Note: the PDK is modified. The flow below ran on IHP SG13G2 with a modified .lib file, in which the cells' delays, pin capacitances and power were randomly rescaled. The results are therefore not those of the original IHP SG13G2. The other PDK files (.lef, .gds, wire RC) are unchanged.

--- src/rtl/i2c_target_rx.sv ---
// rtl/i2c_target_rx.sv - I2C target write receiver: START/STOP detect, byte deserialise, ACK/NACK drive
module i2c_target_rx #(
    parameter logic [6:0] OWN_ADDR = 7'h50
) (
    input  logic       clk,
    input  logic       rst,
    input  logic       scl_in,
    input  logic       sda_in,
    input  logic       ack_en,
    output logic       sda_oe,
    output logic [7:0] byte_data,
    output logic       byte_valid,
    output logic       byte_is_addr,
    output logic       addr_match,
    output logic       busy,
    output logic       start_det,
    output logic       stop_det
);

    typedef enum logic [2:0] {
        S_IDLE     = 3'd0,
        S_ADDR     = 3'd1,
        S_ADDR_ACK = 3'd2,
        S_DATA     = 3'd3,
        S_DATA_ACK = 3'd4,
        S_IGNORE   = 3'd5
    } state_t;

    // synchroniser and history flops; idle bus level is high
    logic r_scl_m, r_scl_s, r_scl_d;
    logic r_sda_m, r_sda_s, r_sda_d;

    state_t     r_state;
    logic [7:0] r_shreg;
    logic [2:0] r_bitcnt;
    logic       r_got8;
    logic       r_matched;
    logic       r_acked;
    logic       r_sda_oe;
    logic [7:0] r_byte_data;
    logic       r_byte_valid;
    logic       r_byte_is_addr;
    logic       r_addr_match;
    logic       r_busy;
    logic       r_start_det;
    logic       r_stop_det;

    logic       w_scl_rise;
    logic       w_scl_fall;
    logic       w_start;
    logic       w_stop;
    logic [7:0] w_next_byte;
    logic       w_match;

    // bring both bus lines into the clk domain and keep one cycle of history
    always_ff @(posedge clk) begin
        if (rst) begin
            r_scl_m <= 1'b1;
            r_scl_s <= 1'b1;
            r_scl_d <= 1'b1;
            r_sda_m <= 1'b1;
            r_sda_s <= 1'b1;
            r_sda_d <= 1'b1;
        end else begin
            r_scl_m <= scl_in;
            r_scl_s <= r_scl_m;
            r_scl_d <= r_scl_s;
            r_sda_m <= sda_in;
            r_sda_s <= r_sda_m;
            r_sda_d <= r_sda_s;
        end
    end

    // START/STOP require SCL stable high, so they never coincide with an SCL edge
    assign w_scl_rise  = r_scl_s & ~r_scl_d;
    assign w_scl_fall  = ~r_scl_s & r_scl_d;
    assign w_start     = r_scl_s & r_scl_d & r_sda_d & ~r_sda_s;
    assign w_stop      = r_scl_s & r_scl_d & ~r_sda_d & r_sda_s;

    // byte as it will look after the current rise; write-only address match
    assign w_next_byte = {r_shreg[6:0], r_sda_s};
    assign w_match     = (r_shreg[6:0] == OWN_ADDR) && !r_sda_s;

    // protocol FSM: bus conditions first, then per-state bit/ack handling
    always_ff @(posedge clk) begin
        if (rst) begin
            r_state        <= S_IDLE;
            r_shreg        <= 8'h00;
            r_bitcnt       <= 3'd0;
            r_got8         <= 1'b0;
            r_matched      <= 1'b0;
            r_acked        <= 1'b0;
            r_sda_oe       <= 1'b0;
            r_byte_data    <= 8'h00;
            r_byte_valid   <= 1'b0;
            r_byte_is_addr <= 1'b0;
            r_addr_match   <= 1'b0;
            r_busy         <= 1'b0;
            r_start_det    <= 1'b0;
            r_stop_det     <= 1'b0;
        end else begin
            r_byte_valid <= 1'b0;
            r_start_det  <= 1'b0;
            r_stop_det   <= 1'b0;
            if (w_start) begin
                r_state     <= S_ADDR;
                r_shreg     <= 8'h00;
                r_bitcnt    <= 3'd0;
                r_got8      <= 1'b0;
                r_sda_oe    <= 1'b0;
                r_start_det <= 1'b1;
                r_busy      <= 1'b1;
            end else if (w_stop) begin
                r_state    <= S_IDLE;
                r_shreg    <= 8'h00;
                r_bitcnt   <= 3'd0;
                r_got8     <= 1'b0;
                r_sda_oe   <= 1'b0;
                r_stop_det <= 1'b1;
                r_busy     <= 1'b0;
            end else begin
                case (r_state)
                    S_ADDR, S_DATA: begin
                        if (w_scl_rise && !r_got8) begin
                            r_shreg  <= w_next_byte;
                            r_bitcnt <= r_bitcnt + 3'd1;
                            if (r_bitcnt == 3'd7) begin
                                // byte complete; the ack slot starts at the next SCL fall
                                r_got8         <= 1'b1;
                                r_byte_data    <= w_next_byte;
                                r_byte_valid   <= 1'b1;
                                r_byte_is_addr <= (r_state == S_ADDR);
                                r_addr_match   <= (r_state == S_ADDR) && w_match;
                                if (r_state == S_ADDR) begin
                                    r_matched <= w_match;
                                end
                            end
                        end else if (w_scl_fall && r_got8) begin
                            r_got8 <= 1'b0;
                            if (r_state == S_ADDR) begin
                                r_state  <= S_ADDR_ACK;
                                r_sda_oe <= r_matched;
                            end else begin
                                // ack_en only matters in this one cycle
                                r_state  <= S_DATA_ACK;
                                r_sda_oe <= ack_en;
                                r_acked  <= ack_en;
                            end
                        end
                    end
                    S_ADDR_ACK: begin
                        if (w_scl_fall) begin
                            r_sda_oe <= 1'b0;
                            r_state  <= r_matched ? S_DATA : S_IGNORE;
                        end
                    end
                    S_DATA_ACK: begin
                        if (w_scl_fall) begin
                            r_sda_oe <= 1'b0;
                            r_state  <= r_acked ? S_DATA : S_IGNORE;
                        end
                    end
                    default: begin
                        // IDLE and IGNORE wait for the next bus condition
                    end
                endcase
            end
        end
    end

    assign sda_oe       = r_sda_oe;
    assign byte_data    = r_byte_data;
    assign byte_valid   = r_byte_valid;
    assign byte_is_addr = r_byte_is_addr;
    assign addr_match   = r_addr_match;
    assign busy         = r_busy;
    assign start_det    = r_start_det;
    assign stop_det     = r_stop_det;

endmodule

--- config.mk ---
export PLATFORM = ihp-sg13g2
export DESIGN_NAME = i2c_target_rx
export DESIGN_NICKNAME = d
export VERILOG_FILES = /design/src/rtl/i2c_target_rx.sv
export SDC_FILE = /design/constraint.sdc
export NUM_CORES = 1
export LEC_CHECK = 0
export BUFFER_PORTS_ARGS = -buffer_cell sg13g2_buf_2
export CORE_MARGIN = 24
export CORE_UTILIZATION = 50
export DETAILED_ROUTE_END_ITERATION = 10
export LIB_FILES = /design/modified/sg13g2_stdcell_typ_1p20V_25C.lib
export MAX_ROUTING_LAYER = Metal4
export PLACE_DENSITY = 0.8
export SLEW_MARGIN = 30
export SYNTH_ARGS = -nofsm -noshare
export SYNTH_HDL_FRONTEND = slang
export SYNTH_SLANG_ARGS = --single-unit
--- constraint.sdc ---
create_clock -name clk -period 0.8 [get_ports clk]
set_input_delay 0.04 -clock clk [delete_from_list [all_inputs] [get_ports clk]]
set_output_delay 0.04 -clock clk [all_outputs]
set_load 0.005 [all_outputs]
--- ihp-sg13g2_excerpts/config.mk ---
# From ihp-sg13g2/config.mk (excerpt)
# A value set with ?= is a default, which the design's own settings replace.
export DONT_USE_CELLS += \
sg13g2_lgcp_1 \
sg13g2_sighold \
sg13g2_slgcp_1 \
sg13g2_dfrbp_2
export IO_PLACER_V ?= Metal2
export IO_PLACER_H ?= Metal3
export CORE_MARGIN ?= 17.5
export PLACE_DENSITY ?= 0.65
export MIN_ROUTING_LAYER    ?= Metal2
export MAX_ROUTING_LAYER    ?= Metal5
--- ihp-sg13g2_excerpts/tech.lef ---
# From ihp-sg13g2/lef/sg13g2_tech.lef (excerpt)
LAYER Metal2
  TYPE ROUTING ;
  DIRECTION VERTICAL ;
  PITCH 0.48 ;
  WIDTH 0.20 ;
END Metal2
LAYER Metal3
  TYPE ROUTING ;
  DIRECTION HORIZONTAL ;
  PITCH 0.42 ;
  WIDTH 0.20 ;
END Metal3
LAYER Metal4
  TYPE ROUTING ;
  DIRECTION VERTICAL ;
  PITCH 0.48 ;
  WIDTH 0.20 ;
END Metal4
LAYER Metal5
  TYPE ROUTING ;
  DIRECTION HORIZONTAL ;
  PITCH 0.42 ;
  WIDTH 0.20 ;
END Metal5
# From ihp-sg13g2/lef/sg13g2_stdcell.lef (excerpt)
SITE CoreSite
  CLASS CORE ;
  SIZE 0.48 BY 3.78 ;
END CoreSite
--- ihp-sg13g2_excerpts/setRC.tcl ---
# From ihp-sg13g2/setRC.tcl (excerpt)
# Resistance in kohm and capacitance in pF, per um of wire. Final timing uses extracted values instead.
set_layer_rc -layer Metal2 -resistance 2.53519E-03 -capacitance 1.69121E-04
set_layer_rc -layer Metal3 -resistance 1.54329E-03 -capacitance 1.82832E-04
set_layer_rc -layer Metal4 -resistance 6.31424E-04 -capacitance 1.66454E-04
set_layer_rc -layer Metal5 -resistance 6.84051E-04 -capacitance 8.57431E-05
set_wire_rc -signal -resistance 2.07259E-03 -capacitance 1.73072E-04
set_wire_rc -clock -resistance 2.48603E-03 -capacitance 1.44812E-04
--- ihp-sg13g2_excerpts/modified/cells.lib ---
/* Modified .lib (not the original IHP SG13G2 values) */
/* An excerpt, not the whole library; the values are the modified ones that the flow read. It holds,
   for a selection of cell families, the type with the most instances after synthesis of run 1. It
   also covers part of the worst setup path after synthesis of run 1. Delay tables are given for
   some arcs of that path, cut to the rows and columns near its slews and loads. Of an arc's
   conditions, only those that set its delay on the path are kept. Further tables are examples, with
   their first few index points only. Other cells, attributes and tables are omitted. */
/* /design/modified/sg13g2_stdcell_typ_1p20V_25C.lib (modified) */
library (sg13g2_stdcell_typ_1p20V_25C) {
  delay_model : table_lookup;
  capacitive_load_unit (1,pf);
  leakage_power_unit : "1pW";
  time_unit : "1ns";
  voltage_unit : "1V";
  input_threshold_pct_fall : 50;
  input_threshold_pct_rise : 50;
  nom_voltage : 1.2;
  output_threshold_pct_fall : 50;
  output_threshold_pct_rise : 50;
  slew_lower_threshold_pct_fall : 20;
  slew_lower_threshold_pct_rise : 20;
  slew_upper_threshold_pct_fall : 80;
  slew_upper_threshold_pct_rise : 80;
  power_lut_template (POWER_7x7ds1) {
    variable_1 : input_transition_time;
    variable_2 : total_output_net_capacitance;
  }
  lu_table_template (TIMING_DELAY_7x7ds1) {
    variable_1 : input_net_transition;
    variable_2 : total_output_net_capacitance;
  }
  power_lut_template (passive_POWER_7x1ds1) {
    variable_1 : input_transition_time;
  }
  cell (sg13g2_a21o_2) {
    area : 14.5152;
    pin (X) {
      direction : "output";
      function : "((A1*A2)+B1)";
      timing () {
        related_pin : "A2";
        timing_sense : positive_unate;
        timing_type : combinational;
        when : "!B1";
        cell_rise (TIMING_DELAY_7x7ds1) {
          index_1 ("0.0186, 0.0966");
          index_2 ("0.001, 0.0468");
          values ( \
            "0.0801665, 0.149", \
            "0.110499, 0.179865" \
          );
        }
      }
    }
    pin (A1) {
      direction : "input";
      capacitance : 0.00197114;
      rise_capacitance : 0.00194796;
      fall_capacitance : 0.00199432;
    }
    pin (A2) {
      direction : "input";
      capacitance : 0.00196682;
      rise_capacitance : 0.00198523;
      fall_capacitance : 0.00194841;
    }
    pin (B1) {
      direction : "input";
      capacitance : 0.001869;
      rise_capacitance : 0.00190078;
      fall_capacitance : 0.00183722;
    }
  }
  cell (sg13g2_a21oi_1) {
    area : 9.072;
    cell_leakage_power : 119.056;
    pin (Y) {
      direction : "output";
      function : "!((A1*A2)+B1)";
      internal_power () {
        related_pin : "B1";
        rise_power (POWER_7x7ds1) {
          index_1 ("0.0186, 0.0966, 0.174");
          index_2 ("0.001, 0.0234, 0.039");
          values ( \
            "0.00136696, 0.0016397, 0.00161454", \
            "0.00133073, 0.00148801, 0.00151728", \
            "0.0014246, 0.00144134, 0.00147762" \
          );
        }
      }
    }
    pin (A1) {
      direction : "input";
      capacitance : 0.00204947;
      rise_capacitance : 0.00203043;
      fall_capacitance : 0.00206851;
    }
    pin (A2) {
      direction : "input";
      capacitance : 0.00207365;
      rise_capacitance : 0.00210516;
      fall_capacitance : 0.00204215;
    }
    pin (B1) {
      direction : "input";
      capacitance : 0.00195724;
      rise_capacitance : 0.00200518;
      fall_capacitance : 0.0019093;
    }
  }
  cell (sg13g2_and2_1) {
    area : 9.072;
    cell_leakage_power : 101.831;
    pin (X) {
      direction : "output";
      function : "(A*B)";
      timing () {
        related_pin : "B";
        timing_sense : positive_unate;
        timing_type : combinational;
        cell_fall (TIMING_DELAY_7x7ds1) {
          index_1 ("0.0186, 0.0966");
          index_2 ("0.001, 0.0234");
          values ( \
            "0.0374813, 0.0719586", \
            "0.0593932, 0.0945604" \
          );
        }
      }
    }
    pin (A) {
      direction : "input";
      capacitance : 0.0021866;
      rise_capacitance : 0.00218816;
      fall_capacitance : 0.00218504;
    }
    pin (B) {
      direction : "input";
      capacitance : 0.00218106;
      rise_capacitance : 0.00222697;
      fall_capacitance : 0.00213516;
    }
  }
  cell (sg13g2_buf_1) {
    area : 7.2576;
    cell_leakage_power : 155.547;
    pin (X) {
      direction : "output";
      function : "A";
      timing () {
        related_pin : "A";
        timing_sense : positive_unate;
        timing_type : combinational;
        cell_rise (TIMING_DELAY_7x7ds1) {
          index_1 ("0.0186, 0.0966");
          index_2 ("0.001, 0.0234");
          values ( \
            "0.0263415, 0.061117", \
            "0.0439764, 0.0790908" \
          );
        }
      }
    }
    pin (A) {
      direction : "input";
      capacitance : 0.00149384;
      rise_capacitance : 0.0015132;
      fall_capacitance : 0.00147447;
    }
  }
  cell (sg13g2_dfrbpq_1) {
    area : 48.9888;
    cell_leakage_power : 709.617;
    pin (Q) {
      direction : "output";
      function : "IQ";
      timing () {
        related_pin : "CLK";
        timing_sense : non_unate;
        timing_type : rising_edge;
        cell_fall (TIMING_DELAY_7x7ds1) {
          index_1 ("0.0186, 0.0966");
          index_2 ("0.001, 0.0234");
          values ( \
            "0.0971996, 0.131744", \
            "0.120893, 0.155517" \
          );
        }
      }
    }
    pin (CLK) {
      direction : "input";
      capacitance : 0.00204956;
      rise_capacitance : 0.00219732;
      fall_capacitance : 0.00187718;
      internal_power () {
        rise_power (passive_POWER_7x1ds1) {
          index_1 ("0.0186, 0.0966");
          values ( \
            "0.012041, 0.0116199" \
          );
        }
      }
    }
    pin (D) {
      direction : "input";
      capacitance : 0.00105052;
      rise_capacitance : 0.00104305;
      fall_capacitance : 0.00105799;
    }
    pin (RESET_B) {
      direction : "input";
      capacitance : 0.00376413;
      rise_capacitance : 0.00377148;
      fall_capacitance : 0.003758;
    }
    ff (IQ,IQN) {
      clear : "RESET_B'";
      clocked_on : "CLK";
      next_state : "D";
    }
  }
  cell (sg13g2_inv_1) {
    area : 5.4432;
    cell_leakage_power : 73.0837;
    pin (Y) {
      direction : "output";
      function : "!(A)";
      timing () {
        related_pin : "A";
        timing_sense : negative_unate;
        timing_type : combinational;
        cell_rise (TIMING_DELAY_7x7ds1) {
          index_1 ("0.0186, 0.0966");
          index_2 ("0.001, 0.0234");
          values ( \
            "0.0162461, 0.0670686", \
            "0.0314684, 0.100629" \
          );
        }
      }
    }
    pin (A) {
      direction : "input";
      capacitance : 0.00203589;
      rise_capacitance : 0.00207263;
      fall_capacitance : 0.00199915;
    }
  }
  cell (sg13g2_mux2_1) {
    area : 18.144;
    cell_leakage_power : 307.924;
    pin (X) {
      direction : "output";
      function : "(!S*A0)+(S*A1)";
      timing () {
        related_pin : "S";
        timing_sense : negative_unate;
        timing_type : combinational;
        when : "(A0 * !A1)";
        cell_fall (TIMING_DELAY_7x7ds1) {
          index_1 ("0.0186, 0.0966");
          index_2 ("0.001, 0.0234, 0.039");
          values ( \
            "0.135835, 0.20059, 0.235995", \
            "0.168552, 0.233237, 0.268761" \
          );
        }
      }
    }
    pin (A0) {
      direction : "input";
      capacitance : 0.00255811;
      rise_capacitance : 0.00259717;
      fall_capacitance : 0.00251903;
    }
    pin (A1) {
      direction : "input";
      capacitance : 0.00265384;
      rise_capacitance : 0.00269275;
      fall_capacitance : 0.00261493;
    }
    pin (S) {
      direction : "input";
      capacitance : 0.00464629;
      rise_capacitance : 0.00468886;
      fall_capacitance : 0.00460371;
    }
  }
  cell (sg13g2_nand2_1) {
    area : 7.2576;
    cell_leakage_power : 76.3709;
    pin (Y) {
      direction : "output";
      function : "!(A*B)";
      internal_power () {
        related_pin : "B";
        rise_power (POWER_7x7ds1) {
          index_1 ("0.0186, 0.0966, 0.174");
          index_2 ("0.001, 0.0234, 0.039");
          values ( \
            "0.00172634, 0.00185691, 0.00183506", \
            "0.00159133, 0.00173643, 0.00174103", \
            "0.00169429, 0.00168186, 0.0017147" \
          );
        }
      }
    }
    pin (A) {
      direction : "input";
      capacitance : 0.0023376;
      rise_capacitance : 0.00237139;
      fall_capacitance : 0.00230382;
    }
    pin (B) {
      direction : "input";
      capacitance : 0.00241228;
      rise_capacitance : 0.00250778;
      fall_capacitance : 0.00231676;
    }
  }
  cell (sg13g2_nand2b_2) {
    area : 14.5152;
    pin (Y) {
      direction : "output";
      function : "!(!A_N*B)";
      timing () {
        related_pin : "A_N";
        timing_sense : positive_unate;
        timing_type : combinational;
        cell_fall (TIMING_DELAY_7x7ds1) {
          index_1 ("0.0186, 0.0966");
          index_2 ("0.001, 0.0468");
          values ( \
            "0.0640023, 0.143057", \
            "0.0930141, 0.17224" \
          );
        }
      }
    }
    pin (A_N) {
      direction : "input";
      capacitance : 0.00178174;
      rise_capacitance : 0.00180799;
      fall_capacitance : 0.0017555;
    }
    pin (B) {
      direction : "input";
      capacitance : 0.00454868;
      rise_capacitance : 0.00462379;
      fall_capacitance : 0.00447358;
    }
  }
  cell (sg13g2_nor2_1) {
    area : 7.2576;
    cell_leakage_power : 68.8265;
    pin (Y) {
      direction : "output";
      function : "!(A+B)";
      timing () {
        related_pin : "B";
        timing_sense : negative_unate;
        timing_type : combinational;
        cell_rise (TIMING_DELAY_7x7ds1) {
          index_1 ("0.0186, 0.0966");
          index_2 ("0.001, 0.0234");
          values ( \
            "0.0184307, 0.0872997", \
            "0.0303255, 0.105658" \
          );
        }
      }
    }
    pin (A) {
      direction : "input";
      capacitance : 0.00215888;
      rise_capacitance : 0.00213865;
      fall_capacitance : 0.00217912;
    }
    pin (B) {
      direction : "input";
      capacitance : 0.00207253;
      rise_capacitance : 0.00212487;
      fall_capacitance : 0.00202019;
    }
  }
  cell (sg13g2_o21ai_1) {
    area : 9.072;
    cell_leakage_power : 96.2464;
    pin (Y) {
      direction : "output";
      function : "!((A1+A2)*B1)";
      timing () {
        related_pin : "A1";
        timing_sense : negative_unate;
        timing_type : combinational;
        cell_rise (TIMING_DELAY_7x7ds1) {
          index_1 ("0.0186, 0.0966, 0.174");
          index_2 ("0.001, 0.0234, 0.039");
          values ( \
            "0.0380997, 0.127467, 0.188661", \
            "0.0543485, 0.145938, 0.207293", \
            "0.0649139, 0.161746, 0.223325" \
          );
        }
      }
    }
    pin (A1) {
      direction : "input";
      capacitance : 0.00293325;
      rise_capacitance : 0.00301384;
      fall_capacitance : 0.00285266;
    }
    pin (A2) {
      direction : "input";
      capacitance : 0.00290632;
      rise_capacitance : 0.00306896;
      fall_capacitance : 0.00274368;
    }
    pin (B1) {
      direction : "input";
      capacitance : 0.00279238;
      rise_capacitance : 0.00287067;
      fall_capacitance : 0.00271409;
    }
  }
  cell (sg13g2_or2_1) {
    area : 9.072;
    cell_leakage_power : 125.236;
    pin (X) {
      direction : "output";
      function : "(A+B)";
      timing () {
        related_pin : "A";
        timing_sense : positive_unate;
        timing_type : combinational;
        cell_rise (TIMING_DELAY_7x7ds1) {
          index_1 ("0.0186, 0.0966, 0.174");
          index_2 ("0.001, 0.0234, 0.039");
          values ( \
            "0.0360747, 0.0782982, 0.106095", \
            "0.0598595, 0.102418, 0.130249", \
            "0.0751981, 0.118313, 0.146118" \
          );
        }
      }
    }
    pin (A) {
      direction : "input";
      capacitance : 0.00204906;
      rise_capacitance : 0.00204122;
      fall_capacitance : 0.0020569;
    }
    pin (B) {
      direction : "input";
      capacitance : 0.00190661;
      rise_capacitance : 0.00194964;
      fall_capacitance : 0.00186357;
    }
  }
  cell (sg13g2_tiehi) {
    area : 7.2576;
    cell_leakage_power : 64.4534;
    pin (L_HI) {
      direction : "output";
      function : "1";
    }
  }
  cell (sg13g2_xor2_1) {
    area : 14.5152;
    cell_leakage_power : 136.765;
    pin (X) {
      direction : "output";
      function : "(A^B)";
      timing () {
        related_pin : "A";
        timing_sense : non_unate;
        timing_type : combinational;
        cell_rise (TIMING_DELAY_7x7ds1) {
          index_1 ("0.0186, 0.0966");
          index_2 ("0.001, 0.0234, 0.039");
          values ( \
            "0.0393466, 0.127747, 0.188292", \
            "0.0585175, 0.149924, 0.210666" \
          );
        }
      }
    }
    pin (A) {
      direction : "input";
      capacitance : 0.00574527;
      rise_capacitance : 0.00581365;
      fall_capacitance : 0.00567688;
    }
    pin (B) {
      direction : "input";
      capacitance : 0.00513561;
      rise_capacitance : 0.00521677;
      fall_capacitance : 0.00505445;
    }
  }
}
# results with the modified .lib
# [After elaboration in Yosys (flattened, before gate mapping)]
# Index checks and enable logic that the tools add are counted.
[op_classes] n_addsub=1 mux=23 reduce_logical=24 n_bitwise=16 eq_ne=16
[ops] cell="3-bit two-way mux" n=7
[ops] cell="4-bit != test (second input constant)" n=4
[ops] cell="5-bit AND reduction" n=3
[ops] cell="1-bit two-way mux" n=14
[ops] cell="6-bit AND reduction" n=2
[ops] cell="1-bit inverter" n=9
[ops] cell="3-bit one-hot mux with 3 select lines" n=1
[ops] cell="2-bit != test (second input constant)" n=4
[ops] cell="1-bit AND" n=7
[ops] cell="7-bit == test (second input constant)" n=1
[ops] cell="3-bit by 2-bit == test with 1-bit output (second input constant)" n=2
[ops] cell="3-bit == test (second input constant)" n=2
[ops] cell="2-bit nonzero test" n=3
[ops] cell="2-bit OR reduction" n=3
[ops] cell="5-bit nonzero test" n=1
[ops] cell="5-bit OR reduction" n=1
[ops] cell="1-bit logical AND" n=4
[ops] cell="2-bit by 1-bit != test with 1-bit output (second input constant)" n=2
[ops] cell="4-bit AND reduction" n=1
[ops] cell="3-bit by 1-bit adder with 3-bit output (second input constant)" n=1
[ops] cell="3-bit by 1-bit == test with 1-bit output (second input constant)" n=1
[ops] cell="3-bit AND reduction" n=1
[ops] cell="3-bit nonzero test" n=1
[ops] cell="3-bit OR reduction" n=1
[ops] cell="3 further kinds" n=4
[totals] input_bits=5 regBits=37 wordCells=101 out_inout_bits=15

# [Longest topological paths before layout]
# Gate-level depths: netlist of run 1.
[depth] word_depth=8 depth_mapped=7 mapped_depth_nobuf=5

# [Worst setup path before layout of run 1]
# Ideal clock, no wire load.
[synth_path] kind="flip-flop to flip-flop" startpoint="reg r_state[2]" endpoint="reg r_sda_oe, in the netlist sda_oe" setup_time_ns=0.072 path_stages_with_launch=6 arrival_time_ns=0.532 slack_ns=0.196 required_ns=0.728 synth_period_minus_slack_ns=0.604 path_buffers=0 path_cell_list="dfrbpq_1 nand2b_2 nor2_1 a21o_2 mux2_1 and2_1"
[synth_via] elab_chain_cells=5 elab_cells_between_ends=15 classes_between="7 x eq/ne; 4 x mux; 4 x reduce/logical"
[synth_rtl] element="start: declaration" line_no="33" source="state_t r_state;"
[synth_rtl] element="start signal: assignment" line_no="154" source="r_state <= r_matched ? S_DATA : S_IGNORE;"
[synth_rtl] element="start signal: assignment" line_no="160" source="r_state <= r_acked ? S_DATA : S_IGNORE;"
[synth_rtl] element="3-bit by 1-bit == test with 1-bit output" line_no="122, 140"
[synth_rtl] element="1-bit two-way mux" line_no="140" source="if (r_state == S_ADDR) begin"
[synth_rtl] element="1-bit two-way mux" line_no="138" source="end else if (w_scl_fall && r_got8) begin"
[synth_rtl] element="1-bit two-way mux" line_no="124" source="if (w_scl_rise && !r_got8) begin"
[synth_rtl] element="1-bit one-hot mux with 2 select lines" line_no="122" source="case (r_state)"
[synth_rtl] element="end signal: assignment" line_no="142" source="r_sda_oe <= r_matched;"
[synth_rtl] element="end signal: assignment" line_no="146" source="r_sda_oe <= ack_en;"
[synth_rtl] element="end: declaration" line_no="39" source="logic r_sda_oe;"
# Parallel ways exist; a longest one is shown, timed or not. The select of a mux whose other input is x is not followed.
# A chain may end at the register's enable or synchronous reset.

# [Worst setup path after layout of run 1]
[layout_path] startpoint="reg r_state[2]" endpoint="reg r_byte_data[0], in the netlist byte_data[0]"
[layout_via] elab_chain_cells=3 elab_cells_between_ends=4 classes_between="2 x eq/ne; 2 x reduce/logical"
[layout_rtl] element="3-bit by 1-bit == test with 1-bit output or 3-bit by 2-bit == test with 1-bit output (tied branches)" line_no="122"
[layout_rtl] element="2-bit OR reduction (*)" line_no="122"
[layout_rtl] element="5-bit AND reduction (no line) (*)"
[layout_rtl] element="end signal: assignment" line_no="130" source="r_byte_data <= w_next_byte;"
[layout_rtl] element="end: declaration" line_no="40" source="logic [7:0] r_byte_data;"
# Mark *: on every way between the ends. The rest lies on a longest branch, timed or not.

# [The excerpt's cells in the synthesized netlist of run 1]
[synth_cell_usage] cell="dfrbpq_1" n=37 total_area_um2=1812.6
[synth_cell_usage] cell="nand2_1" n=32 total_area_um2=232.2
[synth_cell_usage] cell="a21oi_1" n=13 total_area_um2=117.9
[synth_cell_usage] cell="nor2_1" n=9 total_area_um2=65.3
[synth_cell_usage] cell="or2_1" n=7 total_area_um2=63.5
[synth_cell_usage] cell="buf_1" n=5 total_area_um2=36.3
[synth_cell_usage] cell="inv_1" n=5 total_area_um2=27.2
[synth_cell_usage] cell="o21ai_1" n=4 total_area_um2=36.3
[synth_cell_usage] cell="xor2_1" n=3 total_area_um2=43.5
[synth_cell_usage] cell="mux2_1" n=2 total_area_um2=36.3
[synth_cell_usage] cell="and2_1" n=2 total_area_um2=18.1
[synth_cell_usage] cell="a21o_2" n=1 total_area_um2=14.5
[synth_cell_usage] cell="nand2b_2" n=1 total_area_um2=14.5
[synth_cell_usage] cell="tiehi" n=1 total_area_um2=7.3
[synth_cell_usage] cell="other types (16)" n=48 total_area_um2=571.5
[synth_cell_usage] cell="total" n=170 total_area_um2=3097.2

# [Cell delays on the worst setup path before layout of run 1]
# Ideal clock, no wire load.
[synth_launch] kind="flip-flop to flip-flop" launch_clock_arrival_ns=0.0000
[synth_path_arcs] cell="dfrbpq_1" pins="CLK -> Q" edges="rise -> fall" input_slew_ns=0.0000 load_pF=0.0153 cell_delay_ns=0.1136 out_arrival_ns=0.1136
[synth_path_arcs] cell="nand2b_2" pins="A_N -> Y" edges="fall -> fall" input_slew_ns=0.0350 load_pF=0.0168 cell_delay_ns=0.0974 out_arrival_ns=0.2110
[synth_path_arcs] cell="nor2_1" pins="B -> Y" edges="fall -> rise" input_slew_ns=0.0495 load_pF=0.0045 cell_delay_ns=0.0343 out_arrival_ns=0.2453
[synth_path_arcs] cell="a21o_2" pins="A2 -> X" edges="rise -> rise" input_slew_ns=0.0318 load_pF=0.0101 cell_delay_ns=0.0990 out_arrival_ns=0.3443
[synth_path_arcs] cell="mux2_1" pins="S -> X" edges="rise -> fall" input_slew_ns=0.0349 load_pF=0.0021 cell_delay_ns=0.1460 out_arrival_ns=0.4903
[synth_path_arcs] cell="and2_1" pins="B -> X" edges="fall -> fall" input_slew_ns=0.0324 load_pF=0.0011 cell_delay_ns=0.0414 out_arrival_ns=0.5318
[synth_capture] arrival_time_ns=0.5318 required_ns=0.7282 slack_ns=0.1964

# results with the modified .lib
==> results of run 1 <==
-- critical path, stage by stage, from the launching register on --
cell	delay (ns)
dfrbpq_1	0.13
nand2b_2	0.11
or3_1	0.15
or2_1	0.08
buf_1	0.07
nand2_1	0.03
a21oi_1	0.05
-- through the flow --
| step | utilization [%] | setup slack (ns) | cells | cell area, µm² | hold WS [ns] |
|---|---|---|---|---|---|
| global placement | 59.1 | 0.126 | 225 | 3500 | 0.129 |
| floorplan | - | 0.196 | 206 | 3360 | 0.105 |
| global route | 61.6 | 0.0258 | 237 | 3650 | 0.0155 |
| finish | 61.6 | 0.100 | 237 | 3650 | 0.0209 |
| detailed placement | 59.1 | 0.107 | 225 | 3500 | 0.128 |
| CTS | 61.6 | 0.105 | 237 | 3650 | 0.0189 |
-- synth_stat cells, drive strengths merged --
cell    count
o21ai       4
nor2        9
nand3b      1
nor3        3
nand2b      5
xnor2       2
and2        2
or2         7
a21o        4
nand2      40
nand3       5
inv         5
or3         1
buf         9
tiehi       1
mux2        2
dfrbpq     37
nor4        4
nor2b       2
a21oi      22
xor2        3
nand4       2
-- logic make-up after synthesis --
kind of cell,count (synthesis)
buffers and inverters,14
DFF,37
AOI/OAI and AO/OA,30
xor gates and xnor gates,5
and+or+nand+nor,81
muxes,2
other,1
-- layer usage --
layer   track usage, %  routed length (µm)
Metal4               0                  25
Metal3            6.83                2090
Metal2            11.4                2510
Metal5               -                   0
-- sequential cells by signal, indices dropped and copies added (netlist names), 3 cells and up --
register,count
r_state,3
r_bitcnt,3
byte_data,8
r_shreg,7
-- worst min path at each step --
stage / from / endpoint / slack (ns) / cells past startpoint
2_1_floorplan: scl_in / r_scl_m / 0.10 / 1
3_3_place_gp: rst / r_state[0] / 0.13 / 2
3_5_place_dp: rst / r_state[0] / 0.13 / 2
4_1_cts: rst / r_state[0] / 0.02 / 2
5_1_grt: rst / r_state[0] / 0.02 / 2
6_report: rst / r_state[0] / 0.02 / 2
-- final cells by class --
cell class,instances,area [µm²],share of cell area (%)
Clock buffer,9,131,3.58
Clock inverter,3,16.3,0.448
Inverter,5,27.2,0.747
Multi-Input combinational cell,118,1150,31.6
Sequential cell,37,1810,49.7
Tie cell,37,269,7.37
Timing Repair Buffer,28,238,6.52
-- power by group through the flow --
stage / combinational (mW) / sequential, mW / clock, mW
3_3_place_gp: 0.0669 / 2.75 / 0
6_report: 0.0701 / 2.73 / 0.633
2_1_floorplan: 0.0478 / 2.75 / 0
4_1_cts: 0.0683 / 2.73 / 0.657
5_1_grt: 0.0828 / 2.73 / 0.743
3_5_place_dp: 0.0682 / 2.75 / 0
==> summary.md, run 1 <==
| Metric | Value |
|---|---|
| Reg-to-reg endpoint | `byte_data[0]` |
| Fill cell count | `311` |
| Initial antenna violation count | `0` |
| Synth top area cells | `dfrbpq_1 59%, nand2_1 7.5%, a21oi_2 4.2%, a21oi_1 3.8%, nand2_2 2.8%` |
| Sink Count | `37` |
| Die X | `127 µm` |
| Syn. warnings | `1` |
| N_diodes | `0` |
| XOR/XNOR share of the synthesized area | `2.34%` |
| R2R depth | `6` |
| Max-fanout violation count | `0` |
| Well Taps | `0` |
| Clock share of power | `18.4%` |
| Leak | `180 nW` |
| Total gr overflow | `0` |
| Max_cap viols | `0` |
| Worst skew pair latency | `0.10 ns` |
| # setup viols final | `0` |
| Die ar. | `16,100 µm²` |
| Seq/Total Area, Yosys | `58.5%` |
| CP Max Fanout | `8` |
| Final Critical Period | `0.700 ns` |
| Mux cell area share after synthesis | `1.17%` |
| DP HPWL | `3630 µm` |
| Tcrit/Tclk final | `87.4%` |
| Routed WL | `4630 µm` |
| Syn Inst Count | `170` |
| CP arrival | `0.73 ns` |
| Share of power burned in registers | `79.6%` |
| RSZ-0062 raised after global routing | `no` |
| Total CTS buffers | `9` |
| DR DRC count | `0` |
| Drt initial violations | `67` |
| Worst-Margin Slew | `0.144 ns` |
| Routability cong. | `0.598` |
| WL per Instance | `19.5 µm` |
| TNS Setup | `0 ns` |
| Vias | `1,204` |
| H-Tree Depth | `3` |
| CP Class | `flip-flop to flip-flop` |
| Clock Tree Root | `buf_4` |
| Share of Yosys cell area claimed by the top area cell type | `58.5%` |
| Sw Pwr | `0.399 mW` |
| Layout Nets | `241` |
| Pwr per Cell Area | `943 nW/µm²` |
| CTS tree | `done` |
| Layout cell share with drive strength beyond 1 | `20.3%` |
| First-pass GRT wire length | `7530 µm` |
| Vias in the first global route | `1,256` |
| Compound-gate portion of the synthesized area | `10.9%` |
| Reg-to-Reg Start | `r_state[2]` |
| Mapped Avg Cell Area | `18.2 µm²` |
| Core Box Area | `5910 µm²` |
| CTS clk-pin slew, worst paths | `0.02 ns` |
| Worst R2R Setup Slack | `0.10 ns` |
| Final Max Slew Viols | `0` |
| Synth Register Bits | `37` |
| Resize count post-CTS | `0` |
| Main combinational cell family by area after synthesis | `simple AND/OR/NAND/NOR gates` |
| Die H | `127 µm` |
| Outcome | `complete, no violations` |
| Worst rel slew slack | `94.3%` |
| Placement Rows | `20` |
| Most frequent cells in the layout | `37 x dfrbpq_1, 37 x tiehi, 32 x nand2_1, 19 x buf_2, 13 x a21oi_1` |
| Crit path launch type | `flip-flop` |
| Crit path capture type | `flip-flop` |
| Worst min path class | `input pin to flip-flop` |
| Comb power frac | `2.0%` |
| First-pass DRT Iterations | `4` |
| Initial core utilization | `52.4%` |
| Simple-Gate Fraction of Synth Area | `22.8%` |
| Max IR drop VDD | `12.6 mV` |
| Int Pwr | `3.04 mW` |
| Unique masters post-synth | `30` |
| Mapped Area | `3100 µm²` |
| WP data required | `0.83 ns` |
| Setup repair bufs after CTS | `0` |
| Post-DRT Antenna Nets | `0` |
| DR vias/cell | `5.08` |
| Hold Buf Count CTS | `0` |
| Largest net degree at the start of global routing | `9` |
| Total power | `3.44 mW` |
| Io pins | `20` |
| Final Hold Fails | `0` |
| Cell taking the most area after synthesis | `dfrbpq_1` |
| Final Skew | `0.00252 ns` |
| Max Clock Freq | `1430 MHz` |
| Clk buf depth | `2` |
| Buffers on Ports | `19` |
| Critical path endpoint | `byte_data[0]` |
| Crit. Startpoint | `r_state[2]` |
| Gr usage total | `6.16%` |
| Sw frac | `11.6%` |
| Layout area overhead | `17.7%` |
(Power assumes the default switching activity.)
==> run 2: changes to the inputs <==
--- a/config.mk
+++ b/config.mk
@@ -11,8 +11,8 @@
 export DETAILED_ROUTE_END_ITERATION = 10
 export LIB_FILES = /design/modified/sg13g2_stdcell_typ_1p20V_25C.lib
 export MAX_ROUTING_LAYER = Metal4
-export PLACE_DENSITY = 0.8
-export SLEW_MARGIN = 30
+export PLACE_DENSITY = 0.72
+export SLEW_MARGIN = 15
 export SYNTH_ARGS = -nofsm -noshare
 export SYNTH_HDL_FRONTEND = slang
 export SYNTH_SLANG_ARGS = --single-unit
# results with the modified .lib
==> run 2 against run 1 <==
Final area increased by 0.20%. Die area unchanged. Sequential cell count unchanged. Combinational power increased by 2%. Clock skew decreased by 0.00083 ns. Routed wire length increased by 1.3%. Utilization increased by 0.12 points.
==> summary.md, run 2 (same netlist as run 1, synthesis figures left out) <==
| Metric | Value |
|---|---|
| Total gr overflow | `0` |
| Most frequent cells in the layout | `37 x dfrbpq_1, 37 x tiehi, 32 x nand2_1, 19 x buf_2, 13 x a21oi_1` |
| DP HPWL | `3680 µm` |
| N_diodes | `0` |
| WP data required | `0.83 ns` |
| Core Box Area | `5910 µm²` |
| Final Critical Period | `0.728 ns` |
| Worst-Margin Slew | `0.167 ns` |
| Initial antenna violation count | `0` |
| Initial core utilization | `52.4%` |
| Clock share of power | `18.1%` |
| Vias | `1,266` |
| Final core occ | `61.7%` |
| Die ar. | `16,100 µm²` |
| Hold Buf Count CTS | `0` |
| WL per Instance | `19.7 µm` |
| Max Clock Freq | `1370 MHz` |
| Worst slack at placement | `0.0818 ns` |
| Gr usage total | `6.17%` |
| Final Skew | `0.00168 ns` |
| Resize count post-CTS | `0` |
| Max-fanout violation count | `0` |
| Comb power frac | `2.1%` |
| Max IR drop VDD | `5.56 mV` |
| Final Hold Fails | `0` |
| Post-DRT Antenna Nets | `0` |
| Routability cong. | `0.593` |
| Placed cell areas | `3510 µm²` |
| Largest register FFs | `8` |
| Sw frac | `11.3%` |
| Clock Tree Root | `buf_4` |
| H-Tree Depth | `3` |
| TNS Setup | `0 ns` |
| Leak | `174 nW` |
| First-pass GRT wire length | `7840 µm` |
| Fin worst setup slack | `0.0724 ns` |
| Pwr per Cell Area | `938 nW/µm²` |
| Layout area overhead | `17.9%` |
| Largest net degree at the start of global routing | `9` |
| DR DRC count | `0` |
| DR vias/cell | `5.32` |
| Worst min path class | `input pin to flip-flop` |
| Vias in the first global route | `1,352` |
| Well Taps | `0` |
| Final std cell area, no fill | `3650 µm²` |
| Worst R2R Setup Slack | `0.07 ns` |
| Clk buf depth | `2` |
| Worst skew pair latency | `0.10 ns` |
| First-pass DRT Iterations | `4` |
| Int Pwr | `3.04 mW` |
| Crit path launch type | `flip-flop` |
| Outcome | `complete, no violations` |
| Tcrit/Tclk final | `91.0%` |
| Buffers on Ports | `19` |
| # setup viols final | `0` |
| CP arrival | `0.75 ns` |
| Sw Pwr | `0.387 mW` |
| Setup repair bufs after CTS | `0` |
| CTS tree | `done` |
| Layout cell share with drive strength beyond 1 | `20.2%` |
| Routed WL | `4690 µm` |
| RSZ-0062 raised after global routing | `no` |
| Die H | `127 µm` |
| Layout Nets | `242` |
| Share of power burned in registers | `79.8%` |
| Total CTS buffers | `9` |
| Io pins | `20` |
| Die X | `127 µm` |
| Placement Rows | `20` |
| Final Max Slew Viols | `0` |
| Crit path capture type | `flip-flop` |
| Sink Count | `37` |
| Drt initial violations | `89` |
| CTS clk-pin slew, worst paths | `0.02 ns` |
| CP Class | `flip-flop to flip-flop` |
| Max_cap viols | `0` |
| CP Max Fanout | `8` |
| Worst rel slew slack | `93.4%` |
[run 2: cell count changes in the layout (fill, tap and decap cells not counted), sizes merged]
| cell | delta |
|---|---|
| buf | +1 |
[run 2: final cells by class]
type / count / area (µm²)
fill: 331 / 2260
sequential: 37 / 1810
multi-input combinational: 118 / 1150
tie: 37 / 269
timing repair buffer: 29 / 245
clock buffer: 9 / 131
inverter: 5 / 27.2
clock inverter: 3 / 16.3
[run 2: worst max-delay path, stage by stage, from the launching register on]
cell      delay [ns]
dfrbpq_1        0.13
nand2b_2        0.12
or3_1           0.15
or2_1           0.09
buf_1           0.08
nand2_2         0.04
a21oi_2         0.05
[run 2: power by group through the flow]
| stage | Combinational (mW) | Clock [mW] | Sequential [mW] |
|---|---|---|---|
| after floorplan | 0.0478 | 0 | 2.75 |
| final | 0.0713 | 0.620 | 2.73 |
| after global placement | 0.0673 | 0 | 2.75 |
| after global routing | 0.0846 | 0.733 | 2.73 |
| after detailed placement | 0.0698 | 0 | 2.75 |
| after CTS | 0.0705 | 0.648 | 2.73 |
[run 2: path summary, 6_finish.rpt]
| check | start | end | depth (start not counted) |
|---|---|---|---|
| worst max-delay path | r_state[2] | byte_data[4] | 6 |
| worst min-delay path | scl_in | r_scl_m | 2 |
| worst max register to register | r_state[2] | byte_data[4] | 6 |
| worst min register to register | r_sda_d | stop_det | 1 |
[run 2: routing by layer]
layer   global-route usage (%)  routed length, µm  up-vias
Metal5                       -                  0        -
Metal4                  0.0294                 80        0
Metal3                    7.46               2170       27
Metal2                    10.6               2450      553
Metal1                       -                  -      686
[run 2: through the flow]
stage               hold WS, ns  power, mW  cells
floorplan                 0.105       2.79    206
global placement          0.135       2.82    226
detailed placement        0.137       2.82    226
CTS                      0.0327       3.45    238
global route             0.0278       3.55    238
finish                   0.0359       3.43    238
==> run 3: changes to the inputs <==
--- a/config.mk
+++ b/config.mk
@@ -7,11 +7,12 @@
 export LEC_CHECK = 0
 export BUFFER_PORTS_ARGS = -buffer_cell sg13g2_buf_2
 export CORE_MARGIN = 24
-export CORE_UTILIZATION = 50
+export CORE_UTILIZATION = 57
 export DETAILED_ROUTE_END_ITERATION = 10
 export LIB_FILES = /design/modified/sg13g2_stdcell_typ_1p20V_25C.lib
 export MAX_ROUTING_LAYER = Metal4
-export PLACE_DENSITY = 0.72
+export PLACE_DENSITY = 0.81
+export RECOVER_POWER = 50
 export SLEW_MARGIN = 15
 export SYNTH_ARGS = -nofsm -noshare
 export SYNTH_HDL_FRONTEND = slang
# results with the modified .lib
==> run 3 against run 2 <==
Clock power grew 2%. Die area shrank 7.7%. Final area shrank 0.99%. Register-to-register slack gained 0.03 ns. First-iteration DRC count shrank 19%. Sequential cell count is the same. Critical endpoint is now byte_is_addr. Worst setup slack gained 0.032 ns. Clock skew grew 0.0018 ns. Non-clock buffer count is the same. Total power grew 0.29%. Final cell count is the same.
==> summary.md, run 3 (same netlist as run 1, synthesis figures left out) <==
| Metric | Value |
|---|---|
| Worst rel slew slack | `93.8%` |
| Layout Nets | `242` |
| Gr usage total | `7.06%` |
| Post-DRT Antenna Nets | `0` |
| Worst slack at placement | `0.114 ns` |
| Total gr overflow | `0` |
| Final Max Slew Viols | `0` |
| Worst skew pair latency | `0.10 ns` |
| Placement Rows | `18` |
| Non-filler instance count after layout | `238` |
| Final core occ | `72.4%` |
| Clock share of power | `18.3%` |
| # placed instances | `226` |
| Io pins | `20` |
| Sw Pwr | `0.398 mW` |
| Crit path launch type | `flip-flop` |
| Clk buf depth | `2` |
| DR vias/cell | `5.28` |
| Vias | `1,257` |
| Clock Tree Root | `buf_4` |
| Max IR drop VDD | `10.4 mV` |
| Int Pwr | `3.04 mW` |
| Outcome | `complete, no violations` |
| Core Box Area | `5000 µm²` |
| WP data required | `0.83 ns` |
| Layout area overhead | `16.8%` |
| Pwr per Cell Area | `950 nW/µm²` |
| H-Tree Depth | `3` |
| CP Class | `flip-flop to flip-flop` |
| Routability cong. | `0.556` |
| Initial core utilization | `62.0%` |
| Hold Buf Count CTS | `0` |
| DR DRC count | `0` |
| Initial antenna violation count | `0` |
| CTS clk-pin slew, worst paths | `0.02 ns` |
| Die ar. | `14,800 µm²` |
| Share of power burned in registers | `79.6%` |
| First-pass GRT wire length | `8030 µm` |
| DP HPWL | `3870 µm` |
| Most frequent cells in the layout | `37 x dfrbpq_1, 37 x tiehi, 32 x nand2_1, 26 x buf_1, 13 x a21oi_1` |
| Max-fanout violation count | `0` |
| Layout cell share with drive strength beyond 1 | `13.0%` |
| Final std cell area, no fill | `3620 µm²` |
| Tcrit/Tclk final | `86.9%` |
| Max Clock Freq | `1440 MHz` |
| Setup repair bufs after CTS | `0` |
| N_diodes | `0` |
| CTS tree | `done` |
| Max_cap viols | `0` |
| Leak | `116 nW` |
| Final Hold Fails | `0` |
| Resize count post-CTS | `0` |
| Die H | `122 µm` |
| Worst-Margin Slew | `0.155 ns` |
| Routed WL | `4920 µm` |
| First-pass DRT Iterations | `4` |
| Placed cell areas | `3510 µm²` |
| Die X | `122 µm` |
| Sink Count | `37` |
| Crit path capture type | `flip-flop` |
| Worst min path class | `input pin to flip-flop` |
| RSZ-0062 raised after global routing | `no` |
| Fill cell count | `240` |
| CP Max Fanout | `8` |
| Buffers on Ports | `19` |
| Comb power frac | `2.1%` |
| # setup viols final | `0` |
| WL per Instance | `20.7 µm` |
| Largest register FFs | `8` |
| Fin worst setup slack | `0.105 ns` |
| TNS Setup | `0 ns` |
| CP arrival | `0.72 ns` |
| Final Critical Period | `0.695 ns` |
| Largest net degree at the start of global routing | `9` |
| Total CTS buffers | `9` |
| Well Taps | `0` |
| Final Skew | `0.00344 ns` |
| Sw frac | `11.6%` |
| Drt initial violations | `72` |
| Vias in the first global route | `1,305` |
run 3: cell count changes in the layout (fill, tap and decap cells not counted):
| cell | before | now |
|---|---|---|
| buf_1 | 10 | 26 |
| buf_2 | 19 | 3 |
| nor3_1 | 2 | 3 |
| nor3_2 | 1 | 0 |
run 3: metal layers:
metal	wire length (µm)	global-route usage, %
Metal5	0	-
Metal4	90	0
Metal3	2100	7.49
Metal2	2730	13.5
run 3: final cells by class:
type / count / area, µm² / area share, %
clock inverter: 3 / 16.3 / 0.452
sequential: 37 / 1810 / 50.1
clock buffer: 9 / 131 / 3.61
inverter: 5 / 27.2 / 0.753
tie: 37 / 269 / 7.43
timing repair buffer: 29 / 216 / 5.97
multi-input combinational: 118 / 1140 / 31.7
run 3: critical path: stages (launching register included):
cell and delay (ns):
dfrbpq_1 0.13, nand2b_2 0.11, or3_1 0.10, or2_1 0.10, buf_1 0.09, nand2_2 0.04
a21oi_2 0.04
run 3: path summary, 6_finish.rpt:
path / from / end / slack (ns) / depth (start not counted)
hold reg to reg: r_sda_d / stop_det / 0.17 / 1
setup / recovery: r_state[2] / byte_is_addr / 0.10 / 6
setup reg to reg: r_state[2] / byte_is_addr / 0.10 / 6
hold / removal: scl_in / r_scl_m / 0.04 / 2
run 3: power by group through the flow:
stage	clock network [mW]	logic [mW]	registers, mW
floorplan	0	0.0478	2.75
global placement	0	0.0677	2.75
detailed placement	0	0.0700	2.75
CTS	0.661	0.0702	2.73
global route	0.744	0.0850	2.73
finish	0.630	0.0719	2.73
run 3: stage by stage:
step	total power [mW]	hold slack, ns
after global placement	2.82	0.135
final	3.44	0.0356
after floorplan	2.79	0.105
after global routing	3.56	0.0289
after detailed placement	2.82	0.138
after CTS	3.46	0.0333
